===== config.mk =====
export PLATFORM = ihp-sg13g2
export DESIGN_NAME = fetch_unit_redirect_flat
export DESIGN_NICKNAME = d
export VERILOG_FILES = /design/src/rtl/fetch_unit_redirect_pkg.sv /design/src/rtl/fetch_unit_redirect_if.sv /design/src/rtl/fetch_unit_redirect_inflight_tracker.sv /design/src/rtl/fetch_unit_redirect.sv /design/src/flat_wrapper.sv
export SDC_FILE = /design/constraint.sdc
export NUM_CORES = 1
export LEC_CHECK = 0
export BUFFER_PORTS_ARGS = -buffer_cell sg13g2_buf_2
export CORE_ASPECT_RATIO = 0.8
export CORE_MARGIN = 25
export CORE_UTILIZATION = 32
export CTS_CLUSTER_SIZE = 6
export DETAILED_ROUTE_END_ITERATION = 10
export GPL_TIMING_DRIVEN = 0
export PLACE_DENSITY_LB_ADDON = 0.3
export SYNTH_ARGS = -nofsm -noshare
export SYNTH_HDL_FRONTEND = slang
export SYNTH_SLANG_ARGS = --single-unit

===== constraint.sdc =====
create_clock -name clk -period 1.97 [get_ports clk]
set_input_delay 0.0985 -clock clk [delete_from_list [all_inputs] [get_ports clk]]
set_output_delay 0.0985 -clock clk [all_outputs]
set_load 0.02 [all_outputs]

===== src/rtl/fetch_unit_redirect_pkg.sv =====
// Shared types and constants for the redirecting fetch unit.
// Optional feature macro: FETCH_UNIT_REDIRECT_BYPASS_EN (see fetch_unit_redirect.sv).
package fetch_unit_redirect_pkg;

    localparam logic [31:0] FETCH_RST_ADDR  = 32'h0000_0200;
    localparam logic [31:0] FETCH_ADDR_INCR = 32'd4;

    typedef enum logic [2:0] {
        MEM_MSG_READ  = 3'd0,
        MEM_MSG_WRITE = 3'd1
    } mem_msg_type_t;

    typedef struct packed {
        mem_msg_type_t op;
        logic [7:0]    opaque;
        logic [31:0]   addr;
        logic [1:0]    len;
        logic [31:0]   data;
    } mem_req_msg_t;

    typedef struct packed {
        mem_msg_type_t op;
        logic [7:0]    opaque;
        logic [1:0]    test;
        logic [1:0]    len;
        logic [31:0]   data;
        logic [31:0]   addr;
    } mem_resp_msg_t;

    // Counter width able to hold every value from 0 up to max_in_flight.
    function automatic int inflight_width(input int max_in_flight);
        return $clog2(max_in_flight + 1);
    endfunction

endpackage


===== src/rtl/fetch_unit_redirect_if.sv =====
// Memory request/response interface and fetch-to-decode interface.
// Optional feature macro: FETCH_UNIT_REDIRECT_BYPASS_EN (no effect here).
interface MemIntf;
    import fetch_unit_redirect_pkg::*;

    logic          req_val;
    logic          req_rdy;
    mem_req_msg_t  req_msg;
    logic          resp_val;
    logic          resp_rdy;
    mem_resp_msg_t resp_msg;

    modport client (output req_val, req_msg, resp_rdy,
                    input  req_rdy, resp_val, resp_msg);
    modport server (input  req_val, req_msg, resp_rdy,
                    output req_rdy, resp_val, resp_msg);
endinterface

interface F__DIntf #(parameter int p_seq_num_bits = 5);
    logic                      val;
    logic                      rdy;
    logic [31:0]               inst;
    logic [31:0]               pc;
    logic [p_seq_num_bits-1:0] seq_num;

    modport F_intf (output val, inst, pc, seq_num, input rdy);
    modport D_intf (input  val, inst, pc, seq_num, output rdy);
endinterface


===== src/rtl/fetch_unit_redirect_inflight_tracker.sv =====
// Counts outstanding memory requests and how many of them are stale after a redirect.
// Optional feature macro: FETCH_UNIT_REDIRECT_BYPASS_EN changes the squash count on redirect.
module fetch_inflight_tracker
    import fetch_unit_redirect_pkg::*;
#(
    parameter int p_max_in_flight = 4,
    parameter int p_cnt_bits      = inflight_width(p_max_in_flight)
) (
    input  logic                  clk,
    input  logic                  rst,
    input  logic                  req_xfer,
    input  logic                  resp_xfer,
    input  logic                  redirect,
    output logic [p_cnt_bits-1:0] in_flight,
    output logic [p_cnt_bits-1:0] squash_cnt,
    output logic                  can_issue,
    output logic                  drop
);

    localparam logic [p_cnt_bits-1:0] MAX_CNT = p_cnt_bits'(p_max_in_flight);

    logic [p_cnt_bits-1:0] in_flight_nxt;
    logic [p_cnt_bits-1:0] squash_on_redirect;

    always_comb begin
        in_flight_nxt = in_flight + p_cnt_bits'(req_xfer) - p_cnt_bits'(resp_xfer);
`ifdef FETCH_UNIT_REDIRECT_BYPASS_EN
        // The redirect-cycle request already targets the new PC, so it is not stale.
        squash_on_redirect = in_flight - p_cnt_bits'(resp_xfer);
`else
        squash_on_redirect = in_flight_nxt;
`endif
        can_issue = (in_flight < MAX_CNT);
        drop      = (squash_cnt != '0) || redirect;
    end

    always_ff @(posedge clk or negedge rst) begin
        if (!rst) begin
            in_flight  <= '0;
            squash_cnt <= '0;
        end else begin
            in_flight <= in_flight_nxt;
            if (redirect)
                squash_cnt <= squash_on_redirect;
            else if (resp_xfer && (squash_cnt != '0))
                squash_cnt <= squash_cnt - 1'b1;
        end
    end

endmodule


===== src/rtl/fetch_unit_redirect.sv =====
// Sequential instruction fetch with bounded outstanding requests, redirect squashing and seq tags.
// Optional feature macro: FETCH_UNIT_REDIRECT_BYPASS_EN issues the redirect target in the redirect cycle.
module fetch_unit_redirect
    import fetch_unit_redirect_pkg::*;
#(
    parameter logic [31:0] p_rst_addr      = FETCH_RST_ADDR,
    parameter int          p_max_in_flight = 4,
    parameter int          p_seq_num_bits  = 5
) (
    input  logic        clk,
    input  logic        rst,
    MemIntf.client      mem,
    F__DIntf.F_intf     D,
    input  logic        redirect_val,
    input  logic [31:0] redirect_target
);

    localparam int CNT_BITS = inflight_width(p_max_in_flight);

    logic [31:0]               curr_addr;
    logic [p_seq_num_bits-1:0] seq_num;
    logic [CNT_BITS-1:0]       in_flight;
    logic [CNT_BITS-1:0]       squash_cnt;
    logic                      can_issue;
    logic                      drop;
    logic                      req_val;
    logic [31:0]               req_addr;
    logic                      resp_rdy;
    logic                      d_val;
    logic                      req_xfer;
    logic                      resp_xfer;
    logic                      d_xfer;
    logic                      unused_resp;

    fetch_inflight_tracker #(
        .p_max_in_flight (p_max_in_flight),
        .p_cnt_bits      (CNT_BITS)
    ) u_tracker (
        .clk        (clk),
        .rst        (rst),
        .req_xfer   (req_xfer),
        .resp_xfer  (resp_xfer),
        .redirect   (redirect_val),
        .in_flight  (in_flight),
        .squash_cnt (squash_cnt),
        .can_issue  (can_issue),
        .drop       (drop)
    );

    // Handshakes are gated by rst so nothing is presented while reset is held.
    always_comb begin
        req_addr = curr_addr;
`ifdef FETCH_UNIT_REDIRECT_BYPASS_EN
        req_val = rst && can_issue;
        if (redirect_val)
            req_addr = redirect_target;
`else
        req_val = rst && can_issue && !redirect_val;
`endif
        resp_rdy  = rst && (drop || D.rdy);
        d_val     = rst && !drop && mem.resp_val;
        req_xfer  = req_val && mem.req_rdy;
        resp_xfer = mem.resp_val && resp_rdy;
        d_xfer    = d_val && D.rdy;
    end

    assign mem.req_val  = req_val;
    assign mem.req_msg  = '{op: MEM_MSG_READ, opaque: 8'd0, addr: req_addr, len: 2'd0, data: 32'd0};
    assign mem.resp_rdy = resp_rdy;

    assign D.val     = d_val;
    assign D.inst    = mem.resp_msg.data;
    assign D.pc      = mem.resp_msg.addr;
    assign D.seq_num = seq_num;

    assign unused_resp = ^{mem.resp_msg.op, mem.resp_msg.opaque, mem.resp_msg.test,
                           mem.resp_msg.len, squash_cnt};

    always_ff @(posedge clk or negedge rst) begin
        if (!rst) begin
            curr_addr <= p_rst_addr;
        end else if (redirect_val) begin
`ifdef FETCH_UNIT_REDIRECT_BYPASS_EN
            curr_addr <= req_xfer ? (redirect_target + FETCH_ADDR_INCR) : redirect_target;
`else
            curr_addr <= redirect_target;
`endif
        end else if (req_xfer) begin
            curr_addr <= curr_addr + FETCH_ADDR_INCR;
        end
    end

    // Sequence numbers count delivered instructions only and survive redirects.
    always_ff @(posedge clk or negedge rst) begin
        if (!rst)
            seq_num <= '0;
        else if (d_xfer)
            seq_num <= seq_num + 1'b1;
    end

endmodule


===== src/flat_wrapper.sv =====
// flat-port wrapper written by rule: the top's interface ports become plain ports
module fetch_unit_redirect_flat import fetch_unit_redirect_pkg::*;
#(
    parameter logic [31:0] p_rst_addr      = FETCH_RST_ADDR,
    parameter int          p_max_in_flight = 4,
    parameter int          p_seq_num_bits  = 5
)
  (clk, rst, redirect_val, redirect_target, mem_req_val, mem_req_msg, mem_resp_rdy, mem_req_rdy, mem_resp_val, mem_resp_msg, D_val, D_inst, D_pc, D_seq_num, D_rdy);
  MemIntf mem_i ();
  F__DIntf #(.p_seq_num_bits(p_seq_num_bits)) D_i ();
  input  logic clk;
  input  logic rst;
  input  logic redirect_val;
  input  logic [31:0] redirect_target;
  output wire logic [$bits(mem_i.req_val)-1:0] mem_req_val;
  output wire logic [$bits(mem_i.req_msg)-1:0] mem_req_msg;
  output wire logic [$bits(mem_i.resp_rdy)-1:0] mem_resp_rdy;
  input wire logic [$bits(mem_i.req_rdy)-1:0] mem_req_rdy;
  input wire logic [$bits(mem_i.resp_val)-1:0] mem_resp_val;
  input wire logic [$bits(mem_i.resp_msg)-1:0] mem_resp_msg;
  output wire logic [$bits(D_i.val)-1:0] D_val;
  output wire logic [$bits(D_i.inst)-1:0] D_inst;
  output wire logic [$bits(D_i.pc)-1:0] D_pc;
  output wire logic [$bits(D_i.seq_num)-1:0] D_seq_num;
  input wire logic [$bits(D_i.rdy)-1:0] D_rdy;
  assign mem_req_val = mem_i.req_val;
  assign mem_req_msg = mem_i.req_msg;
  assign mem_resp_rdy = mem_i.resp_rdy;
  assign mem_i.req_rdy = mem_req_rdy;
  assign mem_i.resp_val = mem_resp_val;
  assign mem_i.resp_msg = mem_resp_msg;
  assign D_val = D_i.val;
  assign D_inst = D_i.inst;
  assign D_pc = D_i.pc;
  assign D_seq_num = D_i.seq_num;
  assign D_i.rdy = D_rdy;
  fetch_unit_redirect #(.p_rst_addr(p_rst_addr), .p_max_in_flight(p_max_in_flight), .p_seq_num_bits(p_seq_num_bits)) u_core (.clk(clk), .rst(rst), .mem(mem_i), .D(D_i), .redirect_val(redirect_val), .redirect_target(redirect_target));
endmodule

Word level (Yosys, flattened, before mapping)

Index checks and enable logic that the tools add are counted.

Output and inout port bits: 149
Flip-flop bits (word level): 43

Reductions and logical operators: 16
$add $sub $neg: 5
Magnitude comparators: 1
Multiplexer cells: 4

Operators by type and width:

| cell                                                                | number |
|---|---|
| 32-bit 2-to-1 mux                                                   | 2 |
| 32-bit by 3-bit adder with 32-bit output (second input constant)    | 1 |
| 1-bit logical AND                                                   | 9 |
| 3-bit 2-to-1 mux                                                    | 2 |
| 5-bit by 1-bit adder with 5-bit output (second input constant)      | 1 |
| 2-bit nonzero test                                                  | 2 |
| 3-bit by 1-bit adder with 3-bit output                              | 1 |
| 3-bit less-than comparator (second input constant)                  | 1 |
| 3-bit nonzero test                                                  | 1 |
| 3-bit by 1-bit subtractor with 3-bit output                         | 1 |
| 3-bit by 1-bit subtractor with 3-bit output (second input constant) | 1 |
| 1-bit logical NOT                                                   | 2 |
| 1-bit logical OR                                                    | 2 |

Depth between registers and ports, before layout

Gate-level depths: netlist of the first run.

Depth in word-level cells: 8
Mapped depth: 7
Depth with buffers taken out: 5

Hierarchy

A second synthesis of the first run with hierarchy kept.

Cell total of the unflattened synthesis: 345
Area total of the unflattened synthesis: 4875.3 um2

By module, submodules not included:

| module                 | instances | cells an instance | area each (um2) |
|---|---|---|---|
| fetch_unit_redirect    | 1         | 315               | 4314.6 |
| fetch_inflight_tracker | 1         | 30                | 560.6 |

Worst setup path before layout of the first run

OpenSTA, ideal clock, no wires.

Kind: register to register
Start: register u_core.curr_addr[11]
End: register u_core.curr_addr[28]
Arrival time: 1097 ps
Slack: 747 ps
Path buffers: 1
Stages on the path, launching flop included: 7
Cells stage by stage: dfrbpq_1 > nand2_1 > or4_2 > buf_8 > nor4_1 > xnor2_1 > o21ai_1

Longest elaborated chain between the ends: 3

RTL lines:

| item                                     | RTL line                  | text |
|---|---|---|
| start: declaration                       | fetch_unit_redirect.sv:20 | `logic [31:0] curr_addr;` |
| start signal: assignment                 | fetch_unit_redirect.sv:81 | `curr_addr <= p_rst_addr;` |
| start signal: assignment                 | fetch_unit_redirect.sv:86 | `curr_addr <= redirect_target;` |
| start signal: assignment                 | fetch_unit_redirect.sv:89 | `curr_addr <= curr_addr + FETCH_ADDR_INCR;` |
| 32-bit by 3-bit adder with 32-bit output | fetch_unit_redirect.sv:89 |  |
| 32-bit 2-to-1 mux                        | fetch_unit_redirect.sv:88 | `end else if (req_xfer) begin` |
| 32-bit 2-to-1 mux                        | fetch_unit_redirect.sv:82 | `end else if (redirect_val) begin` |

No other way between the ends. The select of a mux whose other input is x is not followed.
A chain may end at the register's enable or synchronous reset.

Worst setup path in the final report of the first run

Start: register u_core.curr_addr[15]
End: register u_core.curr_addr[30]

The elaborated chain is that of the path after synthesis.

==> results of run 1 <==
## final timing paths
kind	startpoint	end	slack, ps	depth (start not counted)
min	redirect_target[29]	u_core.curr_addr[29]$_DFFE_PN0P_	90	3
max reg2reg	u_core.curr_addr[15]$_DFFE_PN0P_	u_core.curr_addr[30]$_DFFE_PN0P_	480	7
min in group asynchronous	rst	u_core.u_tracker.in_flight[0]$_DFF_PN0_	390	3
max	u_core.curr_addr[15]$_DFFE_PN0P_	u_core.curr_addr[30]$_DFFE_PN0P_	480	7
min reg2reg	u_core.D.seq_num[4]$_DFFE_PN0P_	u_core.D.seq_num[4]$_DFFE_PN0P_	280	1
max in group asynchronous	rst	u_core.D.seq_num[3]$_DFFE_PN0P_	1020	5
## synthesized netlist by cell type
master / instances
nor3_1: 16
buf_1: 117
nor2b_1: 6
and3_1: 2
or4_1: 3
nor2_1: 8
nor4_1: 5
nand2b_2: 1
nand3b_1: 2
o21ai_1: 29
or3_1: 4
nand3_1: 10
buf_2: 3
mux2_1: 2
nand4_1: 7
nand2_1: 46
nand2_2: 1
buf_8: 1
nor4_2: 2
inv_1: 11
xor2_1: 8
or4_2: 2
a22oi_1: 4
dfrbpq_1: 43
and2_1: 7
a21oi_1: 5
xnor2_1: 26
nand2b_1: 6
and4_1: 1
tielo: 1
## cells by family after synthesis
family	count (synthesis)	synth area share [%]
AOI/OAI and AO/OA	38	6.84
xor gates and xnor gates	34	9.59
buffers and inverters	132	18.6
DFF	43	40.9
muxes	2	0.705
other	1	0.141
and+or+nand+nor	129	23.2
## per-layer routing
layer	up-vias	share of wire, %	wire, µm
Metal2	1172	55	9340
Metal5	-	0	0
Metal3	11	45	7610
Metal4	0	0.29	49
Metal1	1557	-	-
## registers in the layout (all words and copies together), names as in the netlist
register	count
u_core.u_tracker.in_flight	3
u_core.u_tracker.squash_cnt	3
u_core.D.seq_num	5
u_core.curr_addr	32
## power by group through the flow
stage          sequential [mW]  combinational [mW]  clock [mW]
2_1_floorplan             1.46               0.294           0
3_3_place_gp              1.43               0.525           0
3_5_place_dp              1.44               0.540           0
4_1_cts                   1.43               0.542       0.592
5_1_grt                   1.44               0.596       0.629
6_report                  1.43               0.543       0.580
## layout by cell type (no fill, tap or decap)
cell type	instances
or3_1	4
and3_1	2
nand2_2	1
a21oi_1	5
nor4_2	2
nand3_1	10
inv_1	16
tielo	45
nor4_1	5
nor3_1	16
buf_2	143
buf_8	10
or4_2	2
nand2_1	46
mux2_1	2
a22oi_1	4
nor2_1	8
nor2b_1	6
buf_1	134
xor2_1	8
nand4_1	7
nand3b_1	2
xnor2_1	26
nand2b_2	1
and4_1	1
and2_1	7
or4_1	3
o21ai_1	29
nand2b_1	6
dfrbpq_1	43
## layout make-up
| type | count | area, µm² |
|---|---|---|
| timing repair buffer | 157 | 1390 |
| sequential | 43 | 2110 |
| fill | 1000 | 8370 |
| clock buffer | 9 | 212 |
| tie | 45 | 327 |
| multi-input combinational | 203 | 2070 |
| inverter | 11 | 59.9 |
| clock inverter | 5 | 27.2 |
| buffer | 121 | 900 |
## critical path: stages (launching register included)
cell	delay, ps
dfrbpq_1	230
nand4_1	160
or4_2	300
buf_8	110
buf_1	140
nor4_1	220
xnor2_1	140
o21ai_1	70
## metrics by stage
stage	cell area [µm²]	instances	hold WS [ps]	utilization (%)	power, mW
after detailed placement	6860	580	267	44.3	1.98
after global routing	7100	594	82.9	45.9	2.67
after global placement	6740	563	266	43.5	1.96
after floorplan	5470	423	196	-	1.76
final	7100	594	89.5	45.9	2.55
after CTS	7100	594	80.7	45.9	2.56
==> summary.md, run 1 <==
| Metric | Value |
|---|---|
| Gate Count Post-Synth | `379` |
| Gr ovfl total | `0` |
| Initial antenna violation count | `0` |
| #FFs+latches synth | `43` |
| DRT Pass-1 Iters | `4` |
| GR peak layer | `Metal2` |
| Clk network pwr share | `22.7%` |
| Die area | `0.0313 mm²` |
| Synth area leader | `dfrbpq_1` |
| Type of the worst min-delay path | `input port to register` |
| First-pass GRT wire length | `23.8 mm` |
| Die Ht | `163 µm` |
| Tcrit/Tclk final | `75.8%` |
| CTS tree | `built` |
| Setup TNS | `0 ps` |
| Comb pwr share | `21.3%` |
| ANT cells | `0` |
| Hold_buf cts | `0` |
| Count of different cell masters after synthesis | `30` |
| Post-Syn Area | `0.00515 mm²` |
| DP Wirelength | `15.0 mm` |
| Antenna-violating nets left | `0` |
| Worst Path Arrival | `1540 ps` |
| Sequential-to-total area share from yosys stat | `40.9%` |
| Sequential power share | `56.0%` |
| Global routing usage on Metal2 | `17.4%` |
| Worst Tran Pin Value | `339 ps` |
| Synthesized area per cell | `13.6 µm²` |
| Clock Latency Late Sink | `170 ps` |
| # resized after CTS | `0` |
| Kind of critical path | `register to register` |
| Critical Path RT | `2020 ps` |
| Final wirelength | `17.0 mm` |
| Area contributors post-synth | `dfrbpq_1, buf_1, xnor2_1, nand2_1, o21ai_1` |
| CTS clk-pin slew, worst paths | `30 ps` |
| Initial core utilization | `33.3%` |
| Crit. End Element | `register` |
| LEAKAGE | `553 nW` |
| Largest net degree at the start of global routing | `9` |
| Syn. warnings | `1` |
| Final net count | `708` |
| Clk sinks | `43` |
| Yosys top cell area share | `40.9%` |
| RSZ-0062 raised after global routing | `false` |
| Row Count | `29` |
| Final Wtd Congestion | `0.628` |
| Initial DRC Count | `105` |
| DR WL/cell | `28.6 µm` |
| Internal power | `1.92 mW` |
| Metal4 usage in global routing | `0.0288%` |
| Share of cells above drive strength 1 | `26.8%` |
| Chip Width | `192 µm` |
| PnR worst setup slack | `477 ps` |
| Root Buffer | `buf_8` |
| # setup viols final | `0` |
| Min cycle time layout | `1490 ps` |
| Fmax | `0.670 GHz` |
| Via density | `4.61` |
| PortBufs | `140` |
| Worst Skew | `2.44 ps` |
| Status | `completed` |
| CTS Buffer Depth | `2` |
| Final Hold Fails | `0` |
| DRC | `0` |
| Core Region | `0.0155 mm²` |
| Final Max Tran Viols | `0` |
| Startpoint Class | `register` |
| Vias in the first global route | `3,005` |
| Number of setup buffers added after CTS | `0` |
| VDD IR max | `6300 µV` |
| Max_cap viols | `0` |
| Sw frac | `24.7%` |
| Rel. slew slack | `86.5%` |
| Via Count | `2,740` |
| Pwr Density | `359 mW/mm²` |
| Area Growth Syn to Fin | `37.9%` |
| Total GRT Usage | `7.08%` |
| Crit Path Max Fanout | `8` |
| Pins over their fanout limit | `0` |
| Switching power | `0.631 mW` |
| Pre-CTS WS | `316 ps` |
| H-tree Lvls | `3` |
| Io pins | `266` |
| CTS buffer count | `9` |
| Tap Count | `0` |
| Metal3 usage | `11.5%` |
Note: power is estimated with default switching activity, not from simulation.
==> run 2, diff against run 1 <==
Clock period 1.97 ns to 1.34 ns, I/O delays scaled along.
==> run 2 against run 1 <==
Net effect: maximum frequency grew 18%; clock power up 48%; register-to-register slack got worse by 400 ps; largest cell class unchanged; flip-flop and latch count did not move; total power is 48% higher.
==> summary.md, run 2 (synthesized netlist as in run 1, its figures left out) <==
| Metric | Value |
|---|---|
| Type of the worst min-delay path | `input port to register (unchanged)` |
| Top Registers | `u_core.curr_addr x32, u_core.D.seq_num x5 (unchanged)` |
| Die area | `0.0313 mm² (unchanged)` |
| CTS Buffer Depth | `2 (unchanged)` |
| Share of cells above drive strength 1 | `29.1% (was 26.8%)` |
| Initial antenna violation count | `0 (unchanged)` |
| Total GRT Usage | `7.12% (was 7.08%)` |
| Hold_sp | `redirect_target[29] (unchanged)` |
| DRT Pass-1 Iters | `4 (unchanged)` |
| Final Cell Area | `0.00730 mm² (was 0.00710 mm²)` |
| Pins over their fanout limit | `0 (unchanged)` |
| Metal2 WL | `9.52 mm (was 9.34 mm)` |
| Largest net degree at the start of global routing | `9 (unchanged)` |
| Area Growth Syn to Fin | `41.8% (was 37.9%)` |
| Metal4 wire length | `82 µm (was 49 µm)` |
| Crit Path Max Fanout | `8 (unchanged)` |
| Via density | `4.56 (was 4.61)` |
| Row Count | `29 (unchanged)` |
| Antenna-violating nets left | `0 (unchanged)` |
| Vias in the first global route | `3,036 (was 3,005)` |
| Clock Latency Late Sink | `170 ps (about the same)` |
| R2r startpoint | `u_core.curr_addr[16]$_DFFE_PN0P_ (was u_core.curr_addr[15]$_DFFE_PN0P_)` |
| First-pass GRT wire length | `24.0 mm (was 23.8 mm)` |
| Gr ovfl total | `0 (unchanged)` |
| ANT cells | `0 (unchanged)` |
| Worst reg-to-reg path cell count | `7 (unchanged)` |
| Root Buffer | `buf_8 (unchanged)` |
| Worst Tran Pin Value | `330 ps (was 339 ps)` |
| CTS buffer count | `9 (unchanged)` |
| Clk sinks | `43 (unchanged)` |
| Worst setup path endpoint | `u_core.curr_addr[27]$_DFFE_PN0P_ (was u_core.curr_addr[30]$_DFFE_PN0P_)` |
| Status | `completed (unchanged)` |
| Final net count | `722 (was 708)` |
| # setup viols final | `0 (unchanged)` |
| Die Ht | `163 µm (unchanged)` |
| CTS clk-pin slew, worst paths | `30 ps (about the same)` |
| Metal3 wire length | `7.58 mm (was 7.61 mm)` |
| Core Region | `0.0155 mm² (unchanged)` |
| CTS tree | `built (unchanged)` |
| Fmax | `0.789 GHz (was 0.670 GHz)` |
| Initial DRC Count | `119 (was 105)` |
| Commonest cells after routing, fill and taps aside | `buf_2, buf_1, tielo, nand2_1, dfrbpq_1 (was buf_2, buf_1, nand2_1, tielo, dfrbpq_1)` |
| Worst Path Arrival | `1310 ps (was 1540 ps)` |
| Setup TNS | `0 ps (unchanged)` |
| Most common cell after layout, fill and taps aside | `buf_2 (unchanged)` |
| Number of flip-flops in the largest register | `32 (unchanged)` |
| Min cycle time layout | `1270 ps (was 1490 ps)` |
| Chip Width | `192 µm (unchanged)` |
| DP Area | `0.00686 mm² (unchanged)` |
| LEAKAGE | `541 nW (was 553 nW)` |
| RSZ-0062 raised after global routing | `false (unchanged)` |
| Final Max Tran Viols | `0 (unchanged)` |
| DRC | `0 (unchanged)` |
| DP Wirelength | `15.0 mm (unchanged)` |
| Tap Count | `0 (unchanged)` |
| PortBufs | `140 (unchanged)` |
| Worst Skew | `4.29 ps (was 2.44 ps)` |
| R2r setup slk | `70 ps (was 480 ps)` |
| Critical Path RT | `1390 ps (was 2020 ps)` |
| Rel. slew slack | `86.9% (was 86.5%)` |
| VDD IR max | `9390 µV (was 6300 µV)` |
| DR WL/cell | `28.3 µm (was 28.6 µm)` |
| Kind of critical path | `register to register (unchanged)` |
| Tcrit/Tclk final | `94.5% (was 75.8%)` |
| Initial core utilization | `33.3% (unchanged)` |
| Via Count | `2,774 (was 2,740)` |
| Reg2reg end | `u_core.curr_addr[27]$_DFFE_PN0P_ (was u_core.curr_addr[30]$_DFFE_PN0P_)` |
| Crit. End Element | `register (unchanged)` |
| Largest reg by FF count | `u_core.curr_addr (unchanged)` |
| Final wirelength | `17.2 mm (was 17.0 mm)` |
| Final Hold Fails | `0 (unchanged)` |
| Final Wtd Congestion | `0.628 (unchanged)` |
| Max_cap viols | `0 (unchanged)` |
| Io pins | `266 (unchanged)` |
| H-tree Lvls | `3 (unchanged)` |
| Crit path from | `u_core.curr_addr[16]$_DFFE_PN0P_ (was u_core.curr_addr[15]$_DFFE_PN0P_)` |
| Startpoint Class | `register (unchanged)` |
| Pwr Density | `517 mW/mm² (was 359 mW/mm²)` |
## run 2: how the worst min path moves through the flow
stage | end | slack (ps) | depth (start not counted)
CTS | u_core.curr_addr[29]$_DFFE_PN0P_ | 50 | 3
global placement | u_core.curr_addr[18]$_DFFE_PN0P_ | 230 | 3
detailed placement | u_core.curr_addr[29]$_DFFE_PN0P_ | 240 | 3
floorplan | u_core.D.seq_num[0]$_DFFE_PN0P_ | 160 | 0
finish | u_core.curr_addr[29]$_DFFE_PN0P_ | 60 | 3
global route | u_core.curr_addr[6]$_DFFE_PN0P_ | 50 | 3
## run 2: worst max-delay path, stage by stage (launching register included)
cell and delay (ps):
dfrbpq_1 210, nand4_1 160, or4_2 260, buf_8 90, buf_4 100, nor4_1 140, xnor2_1 130, o21ai_1 60
## run 2: cell type report
| class | instances | area (µm²) |
|---|---|---|
| plain buffers | 121 | 900 |
| clock buffers | 9 | 212 |
| clock inverters | 5 | 27.2 |
| fillers | 994 | 8170 |
| inverters | 11 | 59.9 |
| multi-input cells | 203 | 2140 |
| flip-flops and latches | 43 | 2110 |
| tie cells | 45 | 327 |
| repair buffers | 171 | 1520 |
## run 2: repair_timing
item,4_1_cts,5_1_grt
setup endpoints to repair,16,19
pin swaps,5,5
hold buffers,0,0
setup buffers,8,6
gates resized for setup,6,11
## run 2: report_power, final
part           switching [mW]  internal, mW  total [mW]
sequential              0.133          1.97        2.11
clock                   0.350         0.505       0.856
combinational           0.457         0.353       0.810
## run 2: metrics by stage
step / utilization, % / std cells / setup slack [ps] / power, mW / hold WS, ps
4_1_cts: 46.6 / 602 / 11.0 / 3.78 / 49.2
3_5_place_dp: 44.3 / 580 / -283 / 2.91 / 236
5_1_grt: 47.2 / 608 / 0.757 / 3.94 / 51.4
6_report: 47.2 / 608 / 73.3 / 3.77 / 58.3
2_1_floorplan: - / 423 / 117 / 2.58 / 164
3_3_place_gp: 43.5 / 563 / -458 / 2.88 / 234
## run 2: per-layer routing
metal   vias up  global-route usage [%]  part of all wire, %
Metal2     1177                    17.6                   55
Metal5        -                       0                    0
Metal1     1584                       -                    -
Metal3       13                    11.5                   44
Metal4        0                  0.0576                 0.48
==> run 3, diff against run 2 <==
Settings changed: RECOVER_POWER set to 25.
==> run 3 against run 2 <==
Net effect: first-iteration DRC count increased by 11%; via count increased by 0.43%; critical path depth unchanged; critical endpoint is now u_core.curr_addr[30]$_DFFE_PN0P_; register-to-register slack about the same; utilization decreased by 0.54 points; largest power group unchanged.
==> summary.md, run 3 (synthesized netlist as in run 1, its figures left out) <==
| Metric | Value |
|---|---|
| PnR worst setup slack | `70.7 ps (was 73.3 ps)` |
| Commonest cells after routing, fill and taps aside | `buf_1, buf_2, tielo, nand2_1, dfrbpq_1 (was buf_2, buf_1, tielo, nand2_1, dfrbpq_1)` |
| Pre-CTS WS | `-283 ps (unchanged)` |
| Pins over their fanout limit | `0 (unchanged)` |
| Startpoint Class | `register (unchanged)` |
| Worst Tran Pin Value | `326 ps (was 330 ps)` |
| Row Count | `29 (unchanged)` |
| Area Growth Syn to Fin | `40.2% (was 41.8%)` |
| Final wirelength | `17.2 mm (about the same)` |
| Die Ht | `163 µm (unchanged)` |
| Sequential power share | `56.1% (was 55.8%)` |
| CTS buffer count | `9 (unchanged)` |
| H-tree Lvls | `3 (unchanged)` |
| Total power | `3.75 mW (was 3.77 mW)` |
| Crit. End Element | `register (unchanged)` |
| Largest net degree at the start of global routing | `9 (unchanged)` |
| Hold Path Sink | `u_core.curr_addr[29]$_DFFE_PN0P_ (unchanged)` |
| Gr ovfl total | `0 (unchanged)` |
| Worst reg-to-reg path cell count | `7 (unchanged)` |
| Sw frac | `24.9% (about the same)` |
| Switching power | `0.936 mW (was 0.940 mW)` |
| Most common cell after layout, fill and taps aside | `buf_1 (was buf_2)` |
| Final Wtd Congestion | `0.628 (unchanged)` |
| Top Registers | `u_core.curr_addr x32, u_core.D.seq_num x5 (unchanged)` |
| Slowest cell on the critical path | `or4_2 (unchanged)` |
| Metal3 wire length | `7.67 mm (was 7.58 mm)` |
| DRC | `0 (unchanged)` |
| Metal2 WL | `9.47 mm (was 9.52 mm)` |
| LEAKAGE | `538 nW (was 541 nW)` |
| Total GRT Usage | `7.12% (unchanged)` |
| Number of flip-flops in the largest register | `32 (unchanged)` |
| # setup viols final | `0 (unchanged)` |
| Pwr Density | `520 mW/mm² (was 517 mW/mm²)` |
| Chip Width | `192 µm (unchanged)` |
| DRT Pass-1 Iters | `4 (unchanged)` |
| Initial DRC Count | `132 (was 119)` |
| Critical Path RT | `1390 ps (about the same)` |
| Critical path cell sequence | `nand4_1, or4_2, buf_8, buf_4, nor4_2, xnor2_1, o21ai_1 (was nand4_1, or4_2, buf_8, buf_4, nor4_1, xnor2_1, o21ai_1)` |
| Hold_buf cts | `0 (unchanged)` |
| Clock Latency Late Sink | `170 ps (about the same)` |
| Fmax | `0.788 GHz (was 0.789 GHz)` |
| Initial core utilization | `33.3% (unchanged)` |
| Tap Count | `0 (unchanged)` |
| Metal4 wire length | `55 µm (was 82 µm)` |
| CTS Buffer Depth | `2 (unchanged)` |
| Hold_sp | `redirect_target[29] (unchanged)` |
| PortBufs | `140 (unchanged)` |
| Type of the worst min-delay path | `input port to register (unchanged)` |
| First-pass GRT wire length | `24.0 mm (unchanged)` |
| Internal power | `2.82 mW (was 2.83 mW)` |
| Crit path buf inv count | `2 (unchanged)` |
| Die area | `0.0313 mm² (unchanged)` |
| Tcrit/Tclk final | `94.7% (was 94.5%)` |
| Core Region | `0.0155 mm² (unchanged)` |
| RSZ-0062 raised after global routing | `false (unchanged)` |
| Via Count | `2,786 (was 2,774)` |
| Antenna-violating nets left | `0 (unchanged)` |
| DP Wirelength | `15.0 mm (unchanged)` |
| ANT cells | `0 (unchanged)` |
| Vias in the first global route | `3,036 (unchanged)` |
| Fill cell count | `1,029 (was 994)` |
| Kind of critical path | `register to register (unchanged)` |
| Comb pwr share | `21.2% (was 21.5%)` |
| Worst Skew | `2.02 ps (was 4.29 ps)` |
| Share of cells above drive strength 1 | `21.5% (was 29.1%)` |
| CTS clk-pin slew, worst paths | `30 ps (about the same)` |
| Max_cap viols | `0 (unchanged)` |
| Final Max Tran Viols | `0 (unchanged)` |
| Final net count | `722 (unchanged)` |
| VDD IR max | `9490 µV (was 9390 µV)` |
| R2r startpoint | `u_core.curr_addr[16]$_DFFE_PN0P_ (unchanged)` |
| Root Buffer | `buf_8 (unchanged)` |
| Status | `completed (unchanged)` |
| Slowest stage delay, CP | `260 ps (about the same)` |
| Via density | `4.58 (was 4.56)` |
| Final Cell Area | `0.00722 mm² (was 0.00730 mm²)` |
| Clk network pwr share | `22.7% (about the same)` |
| CTS tree | `built (unchanged)` |
| Initial antenna violation count | `0 (unchanged)` |
| Reg2reg end | `u_core.curr_addr[30]$_DFFE_PN0P_ (was u_core.curr_addr[27]$_DFFE_PN0P_)` |
| Rel. slew slack | `87.0% (was 86.9%)` |
| DR WL/cell | `28.3 µm (about the same)` |
| Crit Path Max Fanout | `8 (unchanged)` |
| Worst Path Arrival | `1320 ps (was 1310 ps)` |
| Min cycle time layout | `1270 ps (about the same)` |
| Hold path cells | `3 (unchanged)` |
| DP Area | `0.00686 mm² (unchanged)` |
| Cell family with most CP delay | `simple AND/OR/NAND/NOR gates (unchanged)` |
| Clk sinks | `43 (unchanged)` |
| R2r setup slk | `70 ps (about the same)` |
| Io pins | `266 (unchanged)` |
| Largest reg by FF count | `u_core.curr_addr (unchanged)` |
| Final Hold Fails | `0 (unchanged)` |
-- run 3: what timing repair did --
item                                    4_1_cts  5_1_grt
cloned                                        0        0
endpoints found under the setup margin       16       19
resized for setup                             6       11
setup buffers                                 8        6
pin swaps                                     5        5
-- run 3: worst max path at each step --
stage | from | end | slack [ps] | cells after the start
after floorplan | u_core.curr_addr[11]$_DFFE_PN0P_ | u_core.curr_addr[28]$_DFFE_PN0P_ | 120 | 6
after global placement | rst | u_core.curr_addr[16]$_DFFE_PN0P_ | -460 | 7
after detailed placement | rst | u_core.curr_addr[16]$_DFFE_PN0P_ | -280 | 9
after CTS | u_core.curr_addr[11]$_DFFE_PN0P_ | u_core.curr_addr[27]$_DFFE_PN0P_ | 10 | 7
after global routing | u_core.curr_addr[19]$_DFFE_PN0P_ | u_core.curr_addr[29]$_DFFE_PN0P_ | 0.8 | 6
final | u_core.curr_addr[16]$_DFFE_PN0P_ | u_core.curr_addr[30]$_DFFE_PN0P_ | 70 | 7
-- run 3: stage by stage --
step	std cells	hold slack, ps	TNS [ps]	utilization, %
4_1_cts	602	49.2	0	46.6
2_1_floorplan	423	164	0	-
6_report	608	59.2	0	46.7
5_1_grt	608	51.4	0	46.7
3_3_place_gp	563	234	-10300	43.5
3_5_place_dp	580	236	-5360	44.3
-- run 3: power by group through the flow --
stage | registers (mW) | clock network (mW) | logic, mW
after global routing | 2.13 | 0.924 | 0.872
after global placement | 2.11 | 0 | 0.772
after CTS | 2.11 | 0.871 | 0.800
final | 2.11 | 0.852 | 0.794
after detailed placement | 2.11 | 0 | 0.794
after floorplan | 2.15 | 0 | 0.432
-- run 3: final cells by class --
class / count / area [µm²] / share of cell area (%)
repair buffers: 171 / 1440 / 20.0
tie cells: 45 / 327 / 4.52
clock buffers: 9 / 212 / 2.94
flip-flops and latches: 43 / 2110 / 29.3
inverters: 11 / 59.9 / 0.830
clock inverters: 5 / 27.2 / 0.377
multi-input cells: 203 / 2140 / 29.6
plain buffers: 121 / 900 / 12.5
-- run 3: worst register-to-register path, stage by stage, from the launching register on --
cell	delay (ps)
dfrbpq_1	210
nand4_1	160
or4_2	260
buf_8	90
buf_4	100
nor4_2	140
xnor2_1	120
o21ai_1	70
-- run 3: routing by layer --
metal / up-vias / GRT usage (%) / share of wire, %
Metal5: - / 0 / 0
Metal4: 0 / 0.0576 / 0.32
Metal3: 10 / 11.5 / 45
Metal2: 1192 / 17.6 / 55
Metal1: 1584 / - / -
